File: config.mk
export PLATFORM = asap7
export DESIGN_NAME = fsmd_bitscan_n
export DESIGN_NICKNAME = d
export VERILOG_FILES = /design/src/rtl/fsmd_bitscan_n.sv
export SDC_FILE = /design/constraint.sdc
export NUM_CORES = 1
export LEC_CHECK = 0
export BUFFER_PORTS_ARGS = -buffer_cell BUFx2_ASAP7_75t_R
export CORE_MARGIN = 0.75
export CORE_UTILIZATION = 61
export CORNER = WC
export DETAILED_ROUTE_END_ITERATION = 8
export GPL_TIMING_DRIVEN = 0
export PLACE_DENSITY_LB_ADDON = 0.1
export SYNTH_ARGS = -nofsm -noshare
export SYNTH_HDL_FRONTEND = slang
export SYNTH_SLANG_ARGS = --single-unit
File: constraint.sdc
# times in ps, capacitances in fF
create_clock -name CLK100MHZ -period 1190 [get_ports CLK100MHZ]
set_input_delay 357 -clock CLK100MHZ [delete_from_list [all_inputs] [get_ports CLK100MHZ]]
set_output_delay 357 -clock CLK100MHZ [all_outputs]
set_load 2 [all_outputs]
File: src/rtl/fsmd_bitscan_n.sv
// Bit-scan FSMD: captures an operand on start, shifts it one bit per clock and
// reports the ones count, zeros count or leading-zero count of the operand.
module fsmd_bitscan_n #(
   parameter int WIDTH = 8,
   parameter int CW    = $clog2(WIDTH + 1)
) (
   input  logic             CLK100MHZ,
   input  logic             reset,
   input  logic             start,
   input  logic [1:0]       mode,
   input  logic [WIDTH-1:0] dataA,
   output logic             busy,
   output logic             done,
   output logic [CW-1:0]    count,
   output logic [1:0]       state
);

   typedef enum logic [1:0] {
      S_IDLE = 2'b01,
      S_SCAN = 2'b10,
      S_DONE = 2'b11
   } state_t;

   localparam logic [CW-1:0] LP_WIDTH = CW'(WIDTH);
   localparam logic [CW-1:0] LP_ONE   = CW'(1);

   state_t           r_state, w_state_next;
   logic [WIDTH-1:0] r_shift, w_shift_next;
   logic [1:0]       r_mode, w_mode_next;
   logic [CW-1:0]    r_idx, w_idx_next;
   logic [CW-1:0]    r_count, w_count_next;
   logic             w_idx_end;

   assign w_idx_end = (r_idx == LP_WIDTH);

   always_ff @(posedge CLK100MHZ) begin
      if (reset) begin
         r_state <= S_IDLE;
         r_shift <= '0;
         r_mode  <= 2'b00;
         r_idx   <= '0;
         r_count <= '0;
      end else begin
         r_state <= w_state_next;
         r_shift <= w_shift_next;
         r_mode  <= w_mode_next;
         r_idx   <= w_idx_next;
         r_count <= w_count_next;
      end
   end

   always_comb begin
      w_state_next = r_state;
      w_shift_next = r_shift;
      w_mode_next  = r_mode;
      w_idx_next   = r_idx;
      w_count_next = r_count;
      case (r_state)
         S_IDLE: begin
            if (start) begin
               w_shift_next = dataA;
               w_mode_next  = mode;
               w_idx_next   = '0;
               w_count_next = '0;
               w_state_next = S_SCAN;
            end
         end
         S_SCAN: begin
            case (r_mode)
               2'b01: begin
                  if (w_idx_end) begin
                     w_state_next = S_DONE;
                  end else begin
                     w_count_next = r_count + {{(CW-1){1'b0}}, ~r_shift[0]};
                     w_shift_next = r_shift >> 1;
                     w_idx_next   = r_idx + LP_ONE;
                  end
               end
               2'b10: begin
                  if (w_idx_end || r_shift[WIDTH-1]) begin
                     w_state_next = S_DONE;
                  end else begin
                     w_count_next = r_count + LP_ONE;
                     w_shift_next = r_shift << 1;
                     w_idx_next   = r_idx + LP_ONE;
                  end
               end
               default: begin
                  // Ones count stops as soon as no set bits remain.
                  if (r_shift == '0) begin
                     w_state_next = S_DONE;
                  end else begin
                     w_count_next = r_count + {{(CW-1){1'b0}}, r_shift[0]};
                     w_shift_next = r_shift >> 1;
                  end
               end
            endcase
         end
         S_DONE: begin
            if (!start) begin
               w_state_next = S_IDLE;
            end
         end
         default: begin
            w_state_next = S_IDLE;
         end
      endcase
   end

   assign busy  = (r_state == S_SCAN);
   assign done  = (r_state == S_DONE);
   assign count = r_count;
   assign state = r_state;

endmodule

# Word level (Yosys, flattened, before mapping)
# Cells that the tools add are included.
[word_totals] register_bits=20 in_bits=13 output_inout_bits=8
[op_classes] n_addsub=4 n_eq_ne=15 mux=23 bitwise=1 n_reduce_logical=7
[ops] cell="two-way mux 8 bit" count=4
[ops] cell="case mux 4 bit (2 select lines)" count=4
[ops] cell="case mux 8 bit (2 select lines)" count=2
[ops] cell="two-way mux 4 bit" count=6
[ops] cell="AND reduction 5 bit" count=3
[ops] cell="inequality test 3 bit, second input constant" count=4
[ops] cell="two-way mux 2 bit" count=5
[ops] cell="adder 4 x 1 -> 4 bit" count=2
[ops] cell="adder 4 x 1 -> 4 bit, second input constant" count=2
[ops] cell="zero test 8 bit" count=1
[ops] cell="== test 2 bit, second input constant" count=3
[ops] cell="case mux 2 bit (3 select lines)" count=1
[ops] cell="== test 2 x 1 -> 1 bit, second input constant" count=2
[ops] cell="== test 4 bit, second input constant" count=1
[ops] cell="inequality test 2 bit, second input constant" count=2
[ops] cell="inequality test 4 x 1 -> 1 bit, second input constant" count=1
[ops] cell="inequality test 4 x 2 -> 1 bit, second input constant" count=1
[ops] cell="case mux 2 bit (2 select lines)" count=1
[ops] cell="inequality test 3 x 1 -> 1 bit, second input constant" count=1
[ops] cell="AND reduction 2 bit" count=1
[ops] cell="nonzero test 2 bit" count=1
[ops] cell="logical OR 1 bit" count=1
[ops] cell="inverter 1 bit" count=1

# Longest topological paths before layout
# Gate-level depths: netlist (run 1).
[depth] word_depth=5 mapped_depth=8 depth_no_buf=7

# Least setup slack after synthesis (run 1)
# No wires, ideal clock.
[synth_path] path_kind="input port to flip-flop" startpoint="in start" endpoint="reg r_idx[1]" setup_time_ps=30.0 t_arrival_ps=565.5 required_ps=1160.0 setup_slack_ps=594.5 path_stages=5 path_cell_list="AND3x1 -> AO21x1 -> NAND2x1 -> OR5x1 -> NAND2x1"
[synth_between] elab_chain_cells=2
[synth_lines] item="start, declared" line="9" text="input logic start,"
[synth_lines] item="inequality test 2 bit (no line)"
[synth_lines] item="AND reduction 5 bit (no line)"
[synth_lines] item="end signal, assigned" line="47" text="r_idx <= w_idx_next;"
[synth_lines] item="end, declared" line="30" text="logic [CW-1:0] r_idx, w_idx_next;"
# Every way passes these cells.
# A chain may end at the register's enable or synchronous reset.

# Worst setup path in the final report (run 1)
[layout_path] startpoint="reg r_state[1] (netlist: state[1])" endpoint="out busy"
[layout_between] elab_chain_cells=1
[layout_lines] item="start, declared" line="27" text="state_t r_state, w_state_next;"
[layout_lines] item="start signal, assigned" line="44" text="r_state <= w_state_next;"
[layout_lines] item="== test 2 bit" line="110" text="assign busy = (r_state == S_SCAN);"
[layout_lines] item="end, declared" line="12" text="output logic busy,"
# Every way passes these cells.

==> load_flow_metrics.sql, run 1 <==
INSERT INTO impl_metrics (metric_group, metric, value, unit) VALUES
('synthesis', 'yosysWarningCount', '1', ''),
('worst_setup_path', 'cp_data_arrival_time', '350', 'ps'),
('worst_setup_path', 'start_kind', 'register', ''),
('worst_hold_path', 'min_path_type', 'register to register', ''),
('clock_network', 'postCtsHoldBufs', '0', ''),
('clock_network', 'clock_tree.buffer_depth', '2', ''),
('clock_network', 'cts_tree', 'done', ''),
('synthesis', 'synth_seq_area_share', '0.3089', ''),
('clock_network', 'cts_htree_levels', '1', ''),
('timing', 'hold_viol', '0', ''),
('clock_network', 'root_buffer', 'BUFx2_ASAP7_75t_R', ''),
('routing', 'wl_m3', '167', 'um'),
('placed_design', 'dp_hpwl', '258.3', 'um'),
('power_and_ir_drop', 'power-per-cell-area', '2102', 'mW/mm^2'),
('clock_network', 'worst_skew_pair.late_latency', '70', 'ps'),
('worst_setup_path', 'critPathMaxStageDelay', '127', 'ps'),
('timing', 'finalCritPeriodShare', '0.5944', ''),
('placed_design', 'preCtsSetupSlack', '552.3', 'ps'),
('worst_setup_path', 'type_of_element_capturing_the_critical_path', 'output port', ''),
('timing', 'worst_clock_skew', '8.378', 'ps'),
('worst_setup_path', 'critPathLaunch', 'state[1]', ''),
('power_and_ir_drop', 'ir_worst_vdd', '1.307', 'mV'),
('routing', 'dr.first_iter.drc_count', '27', ''),
('routing', 'route.final.wire_length', '335', 'um'),
('timing', 'setup_violators_final', '0', ''),
('worst_setup_path', 'timing.critical_path.fanout_max', '10', ''),
('flow_run', 'max_cap_viol_count', '0', ''),
('clock_network', 'setup_repair_bufs_after_cts', '0', ''),
('worst_setup_path', 'timing.critical_path.max_delay_family', 'flip-flops', ''),
('worst_setup_path', 'path_class', 'register to output port', ''),
('worst_setup_path', 'critical_path.n_buffers_inverters', '3', ''),
('routing', 'routed_length_per_placed_instance', '1.551', 'um'),
('layout', 'nets_finish', '190', ''),
('grt', 'grtUsageTotal', '0.08314', ''),
('synthesis', 'synthCells', '152', ''),
('power_and_ir_drop', 'leakagePower', '244.9', 'nW'),
('floorplanning', 'die-width', '7.063', 'um'),
('routing', 'drc_errors', '0', ''),
('worst_hold_path', 'hold_path_startpoint', 'r_shift[6]', ''),
('worst_setup_path', 'slowest_stage', 'DFFHQNx1_ASAP7_75t_R', ''),
('routing', 'vias', '1420', ''),
('floorplanning', 'core', '29.74', 'sq um'),
('run_status', 'status', 'finished clean', ''),
('placed_design', 'placed_cell_area', '21.51', 'sq um'),
('clock_network', 'clkTransAtPathRegs', '58', 'ps'),
('timing', 'slew_headroom', '0.5802', ''),
('clock_network', 'cts_made_buffers', '3', ''),
('grt', 'grt_start_max_net_pins', '13', ''),
('worst_setup_path', 'worstReg2RegStart', 'r_mode[1]', ''),
('timing', 'worst-slew-pin-transition', '134.3', 'ps'),
('floorplanning', 'die_y', '7.063', 'um'),
('clock_network', 'cts.sink_count', '20', ''),
('routing', 'via_per_inst', '6.574', ''),
('worst_setup_path', 'timing.critical_path.required', '833', 'ps'),
('grt', 'grt_first_pass_wirelength', '548', 'um'),
('floorplanning', 'floorplan.io_pins', '21', ''),
('routing', 'm4_wirelength', '28', 'um'),
('placed_design', 'gp_congestion', '0.4706', ''),
('timing', 'postLayoutSetupSlackWorst', '482.6', 'ps'),
('timing', 'hold_slack', '97.41', 'ps'),
('routing', 'route.layer.m2.wl', '132', 'um'),
('routing', 'antenna_violating_nets_post_route', '0', ''),
('floorplanning', 'rows', '20', ''),
('grt', 'gr-total-overflow', '0', ''),
('timing', 'tns', '0', 'ps'),
('floorplanning', 'design.die.area', '49.89', 'sq um'),
('timing', 'slew_viol_final', '0', ''),
('layout', 'drive_gt1_frac', '0.3750', ''),
('timing', 'layout_min_cycle_time', '707.4', 'ps'),
('routing', 'dr.pass1.iters', '3', ''),
('layout', 'areaGrowthSynthToFinish', '15.44', '%');
[metal layers]
metal  up-vias  GRT usage  part of all wire
M7           -          0                 0
M4          12    0.02773             0.084
M5           0    0.01130             0.018
M2         750     0.2006              0.39
M6           0          0                 0
M3          78     0.1649              0.50
M1         580          -                 -
[cell usage in the layout, fill, tap and decap left out, types with 6 or more instances in the layout]
master / Yosys / routed
BUFx2_ASAP7_75t_R: 4 / 27
DFFHQNx1_ASAP7_75t_R: 20 / 20
NAND2x1_ASAP7_75t_R: 19 / 19
AND3x1_ASAP7_75t_R: 19 / 19
AO21x1_ASAP7_75t_R: 12 / 12
INVx1_ASAP7_75t_R: 11 / 11
AOI211x1_ASAP7_75t_R: 8 / 8
AND4x1_ASAP7_75t_R: 7 / 7
OA21x2_ASAP7_75t_R: 7 / 7
AND2x2_ASAP7_75t_R: 6 / 6
[final timing paths]
| check | endpoint | slack, ps | cells after the start |
|---|---|---|---|
| hold / removal | r_shift[6] | 97 | 1 |
| setup reg to reg | count[2] | 699 | 7 |
| setup / recovery | busy | 483 | 4 |
| hold reg to reg | r_shift[6] | 97 | 1 |
[report_power, final]
| group | leakage (nW) | internal (mW) | switching, mW |
|---|---|---|---|
| clock network | 3.89 | 0.00233 | 0.00490 |
| logic | 186 | 0.00880 | 0.00872 |
| registers | 54.8 | 0.0186 | 0.00219 |
| total | 245 | 0.0298 | 0.0158 |
[layout make-up]
class,instances,area (sq um)
Sequential cell,20,5.832
Timing Repair Buffer,20,1.458
Inverter,16,0.8165
Multi-Input combinational cell,109,11.56
Clock buffer,3,0.2187
Buffer,7,0.6707
Fill cell,149,7.946
Clock inverter,1,0.07290
Tap cell,40,1.166
[registers in the layout, indices dropped and copies added (netlist names)]
name     flops
count        4
state        2
r_shift      8
r_idx        4
r_mode       2
[Yosys cell counts (all sizes together)]
cell	number	share of area
NAND2	21	0.10
AO21	12	0.056
NOR2	4	0.019
AND3	20	0.093
OA21	7	0.038
OR3	5	0.023
OR5	1	0.0062
XOR2	2	0.017
AND2	6	0.028
OR2	3	0.014
NAND3	1	0.0085
XNOR2	3	0.025
BUF	7	0.036
DFFHQN	20	0.31
OA211	5	0.031
AOI221	1	0.011
AND4	7	0.038
INV	16	0.043
AND5	3	0.028
AOI211	8	0.074
[cell families (layout without fill, tap and decap cells)]
family | count (synthesis) | count (layout) | share of synthesized area
buffers and inverters | 23 | 47 | 0.07876
AO/OA/AOI/OAI | 33 | 33 | 0.2093
AND/OR/NAND/NOR | 71 | 71 | 0.3606
XOR/XNOR | 5 | 5 | 0.04247
flip-flops | 20 | 20 | 0.3089
[stage by stage]
step / std cells / power, mW
after floorplan: 152 / 0.03630
after global placement: 212 / 0.03886
after detailed placement: 212 / 0.03915
after CTS: 216 / 0.04593
after global routing: 216 / 0.04752
final: 216 / 0.04583
Note: power is estimated with default switching activity, not from simulation.
==> run 2: changes to the inputs <==
--- a/config.mk
+++ b/config.mk
@@ -5,9 +5,10 @@
 export SDC_FILE = /design/constraint.sdc
 export NUM_CORES = 1
 export LEC_CHECK = 0
+export ABC_AREA = 1
 export BUFFER_PORTS_ARGS = -buffer_cell BUFx2_ASAP7_75t_R
 export CORE_MARGIN = 0.75
-export CORE_UTILIZATION = 61
+export CORE_UTILIZATION = 52
 export CORNER = WC
 export DETAILED_ROUTE_END_ITERATION = 8
 export GPL_TIMING_DRIVEN = 0
==> constraint.sdc (replaced) <==
# times in ps, capacitances in fF
create_clock -name CLK100MHZ -period 600 [get_ports CLK100MHZ]
set_input_delay 180 -clock CLK100MHZ [delete_from_list [all_inputs] [get_ports CLK100MHZ]]
set_output_delay 180 -clock CLK100MHZ [all_outputs]
set_load 2 [all_outputs]
==> load_flow_metrics.sql, run 2 <==
INSERT INTO impl_metrics (metric_group, metric, value, unit) VALUES
('timing', 'worst-slew-pin-transition', '106.7', 'ps'),
('worst_setup_path', 'path_cells', 'INVx5, NOR2x2, BUFx2', ''),
('worst_hold_path', 'min_path_type', 'register to register', ''),
('routing', 'drc_errors', '0', ''),
('synthesis', 'synth_cell_type_count', '23', ''),
('clock_network', 'cts_htree_levels', '1', ''),
('placed_design', 'placed_cell_area', '24.41', 'sq um'),
('power_and_ir_drop', 'power.share.switching', '0.4868', ''),
('synthesis', 'dominantRegCellSynth', 'DFFHQNx1_ASAP7_75t_R', ''),
('clock_network', 'root_buffer', 'BUFx2_ASAP7_75t_R', ''),
('flow_run', 'max_cap_viol_count', '0', ''),
('synthesis', 'synth_seq_area_share', '0.2690', ''),
('grt', 'grt_start_max_net_pins', '13', ''),
('synthesis', 'synth_top_cell_by_area', 'DFFHQNx1_ASAP7_75t_R', ''),
('synthesis', 'synth.ff_latch_count', '20', ''),
('timing', 'hold_slack', '87.18', 'ps'),
('layout', 'areaGrowthSynthToFinish', '13.92', '%'),
('clock_network', 'worst_skew_pair.late_latency', '73', 'ps'),
('floorplanning', 'core', '39.91', 'sq um'),
('worst_setup_path', 'timing.critical_path.fanout_max', '8', ''),
('synthesis', 'async_flop_share', '0', ''),
('synthesis', 'yosysWarningCount', '1', ''),
('routing', 'dr.first_iter.drc_count', '37', ''),
('power_and_ir_drop', 'p_comb_frac', '0.611', ''),
('floorplanning', 'die-width', '7.957', 'um'),
('layout', 'layout_commonest_cell', 'NOR2x1_ASAP7_75t_R', ''),
('worst_setup_path', 'critPathLaunch', 'state[0]', ''),
('timing', 'worst_clock_skew', '8.742', 'ps'),
('power_and_ir_drop', 'power_switching', '96.42', 'uW'),
('timing', 'postLayoutSetupSlackWorst', '109.3', 'ps'),
('worst_setup_path', 'slowest_stage', 'DFFHQNx1_ASAP7_75t_R', ''),
('clock_network', 'clkTransAtPathRegs', '62', 'ps'),
('power_and_ir_drop', 'cell_internal_pwr', '101.4', 'uW'),
('floorplanning', 'design.die.area', '63.31', 'sq um'),
('clock_network', 'clock_tree.buffer_depth', '2', ''),
('placed_design', 'preCtsSetupSlack', '76.17', 'ps'),
('worst_setup_path', 'type_of_element_capturing_the_critical_path', 'output port', ''),
('clock_network', 'setup_repair_bufs_after_cts', '0', ''),
('worst_setup_path', 'critical_path.n_buffers_inverters', '2', ''),
('layout', 'final_cell_mix', '29 x NOR2x1_ASAP7_75t_R, 24 x BUFx2_ASAP7_75t_R, 22 x NAND2x1_ASAP7_75t_R', ''),
('worst_setup_path', 'path_class', 'register to output port', ''),
('grt', 'grtUsageTotal', '0.07984', ''),
('placed_design', 'dp_hpwl', '296.3', 'um'),
('timing', 'finalCritPeriodShare', '0.8179', ''),
('grt', 'gr-total-overflow', '0', ''),
('worst_setup_path', 'timing.critical_path.max_delay_family', 'flip-flops', ''),
('synthesis', 'synthesized_area_fraction_occupied_by_and_or_nand_nor_cells', '0.3726', ''),
('synthesis', 'synthCells', '183', ''),
('synthesis', 'synth_comb_area_leader', 'simple AND/OR/NAND/NOR gates', ''),
('power_and_ir_drop', 'seqPwrFrac', '0.313', ''),
('routing', 'route.final.wire_length', '355', 'um'),
('layout', 'most_flops_register', 'r_shift', ''),
('routing', 'routed_length_per_placed_instance', '1.409', 'um'),
('synthesis', 'synth_top_area_share', '0.2690', ''),
('timing', 'slew_viol_final', '0', ''),
('power_and_ir_drop', 'power-per-cell-area', '8019', 'mW/mm^2'),
('synthesis', 'post-synth-top-count-cell', 'NOR2x1_ASAP7_75t_R', ''),
('clock_network', 'cts_tree', 'done', ''),
('placed_design', 'gp_congestion', '0.5052', ''),
('worst_setup_path', 'critPathMaxStageDelay', '130', 'ps'),
('timing', 'hold_viol', '0', ''),
('timing', 'setup_violators_final', '0', ''),
('floorplanning', 'floorplan.io_pins', '21', ''),
('worst_setup_path', 'setup.reg_to_reg.worst_slack', '129', 'ps'),
('power_and_ir_drop', 'ir_worst_vdd', '2.658', 'mV'),
('worst_setup_path', 'worst_r2r_path_depth', '8', ''),
('grt', 'grt_first_pass_wirelength', '624', 'um'),
('synthesis', 'netlist_top_cells_count', '29 x NOR2x1_ASAP7_75t_R, 22 x NAND2x1_ASAP7_75t_R, 20 x AOI21x1_ASAP7_75t_R, 20 x DFFHQNx1_ASAP7_75t_R, 18 x INVx1_ASAP7_75t_R', ''),
('timing', 'max_freq', '2038', 'MHz'),
('worst_setup_path', 'worstReg2RegStart', 'r_mode[1]', ''),
('worst_setup_path', 'cp_data_arrival_time', '311', 'ps'),
('power_and_ir_drop', 'power', '198.1', 'uW'),
('synthesis', 'postSynthNetCount', '196', ''),
('layout', 'layout.cell_area.non_filler', '24.70', 'sq um'),
('clock_network', 'cts.sink_count', '20', ''),
('routing', 'vias', '1486', ''),
('layout', 'final_core_utilization', '0.6189', ''),
('layout', 'drive_gt1_frac', '0.2816', ''),
('layout', 'nets_finish', '220', ''),
('timing', 'rsz_0062_raised_after_global_routing', 'no', ''),
('layout', 'largest_reg_flops', '8', ''),
('synthesis', 'syn_area', '21.68', 'sq um'),
('worst_setup_path', 'timing.critical_path.required', '420', 'ps'),
('synthesis', 'synthXorXnorAreaFrac', '0.007397', ''),
('placed_design', 'place.port_buffers', '19', ''),
('timing', 'slew_headroom', '0.6665', ''),
('synthesis', 'syn_area_per_cell', '0.1185', 'sq um'),
('timing', 'layout_min_cycle_time', '490.7', 'ps'),
('synthesis', 'area_fraction_in_compound_gates_after_synthesis', '0.2690', ''),
('synthesis', 'synthTopCellsByArea', 'DFFHQNx1_ASAP7_75t_R 27%, NOR2x1_ASAP7_75t_R 12%, AOI21x1_ASAP7_75t_R 11%', ''),
('placed_design', 'place.detailed.instances', '248', ''),
('synthesis', 'synth_adder_area_share', '0', ''),
('timing', 'tns', '0', 'ps'),
('grt', 'grt_pass1_vias', '1484', ''),
('routing', 'dr.pass1.iters', '2', ''),
('worst_setup_path', 'worst_r2r_endpoint', 'r_shift[0]', ''),
('layout', 'insertedDiodeCount', '0', ''),
('worst_setup_path', 'crit_cells', '3', ''),
('worst_setup_path', 'worst_setup_path_endpoint', 'busy', ''),
('floorplanning', 'rows', '23', ''),
('routing', 'via_per_inst', '5.897', ''),
('clock_network', 'cts-resized-gates', '0', ''),
('clock_network', 'cts_made_buffers', '3', ''),
('layout', 'stdcell_count', '252', ''),
('floorplanning', 'die_y', '7.957', 'um'),
('power_and_ir_drop', 'leakagePower', '273.2', 'nW'),
('clock_network', 'postCtsHoldBufs', '0', ''),
('routing', 'antenna_violating_nets_post_route', '0', ''),
('floorplanning', 'initial_core_util', '0.5433', ''),
('worst_setup_path', 'start_kind', 'register', ''),
('run_status', 'status', 'finished clean', ''),
('power_and_ir_drop', 'p_clk_frac', '0.076', '');
==> run 2: area by class of cell <==
cell class	instances	area (sq um)
sequential	20	5.832
timing repair buffer	19	1.385
buffer	5	0.8165
inverter	20	0.9623
clock inverter	1	0.07290
clock buffer	3	0.2187
tap	46	1.341
fill	239	15.21
multi-input combinational	138	14.07
==> run 2: worst min path at each step <==
stage	start	endpoint	slack [ps]	cells past startpoint
finish	count[2]	count[2]	87	1
global route	count[2]	count[2]	91	1
CTS	count[2]	count[2]	89	1
detailed placement	count[2]	count[2]	89	1
global placement	count[2]	count[2]	85	1
floorplan	count[2]	count[2]	82	1
==> run 2: logic make-up after synthesis <==
| logic type | count (synthesis) |
|---|---|
| and+or+nand+nor | 85 |
| AOI/OAI and AO/OA | 52 |
| buffers and inverters | 25 |
| DFF | 20 |
| xor gates and xnor gates | 1 |
==> run 2: metal layers <==
metal	global-route usage	share of wire	up-vias	routed length, um
M6	0	0	0	0
M5	0.01742	0.028	0	10
M2	0.1856	0.42	784	149
M7	0	0	-	0
M4	0.02619	0.073	14	26
M3	0.1578	0.48	49	169
M1	-	-	639	-
==> run 2: power by group through the flow <==
stage / Combinational (mW) / Clock, mW / Sequential, mW
after global placement: 0.120 / 0 / 0.0632
after floorplan: 0.107 / 0 / 0.0620
after detailed placement: 0.121 / 0 / 0.0636
after global routing: 0.128 / 0.0165 / 0.0630
after CTS: 0.122 / 0.0156 / 0.0621
final: 0.121 / 0.0151 / 0.0619
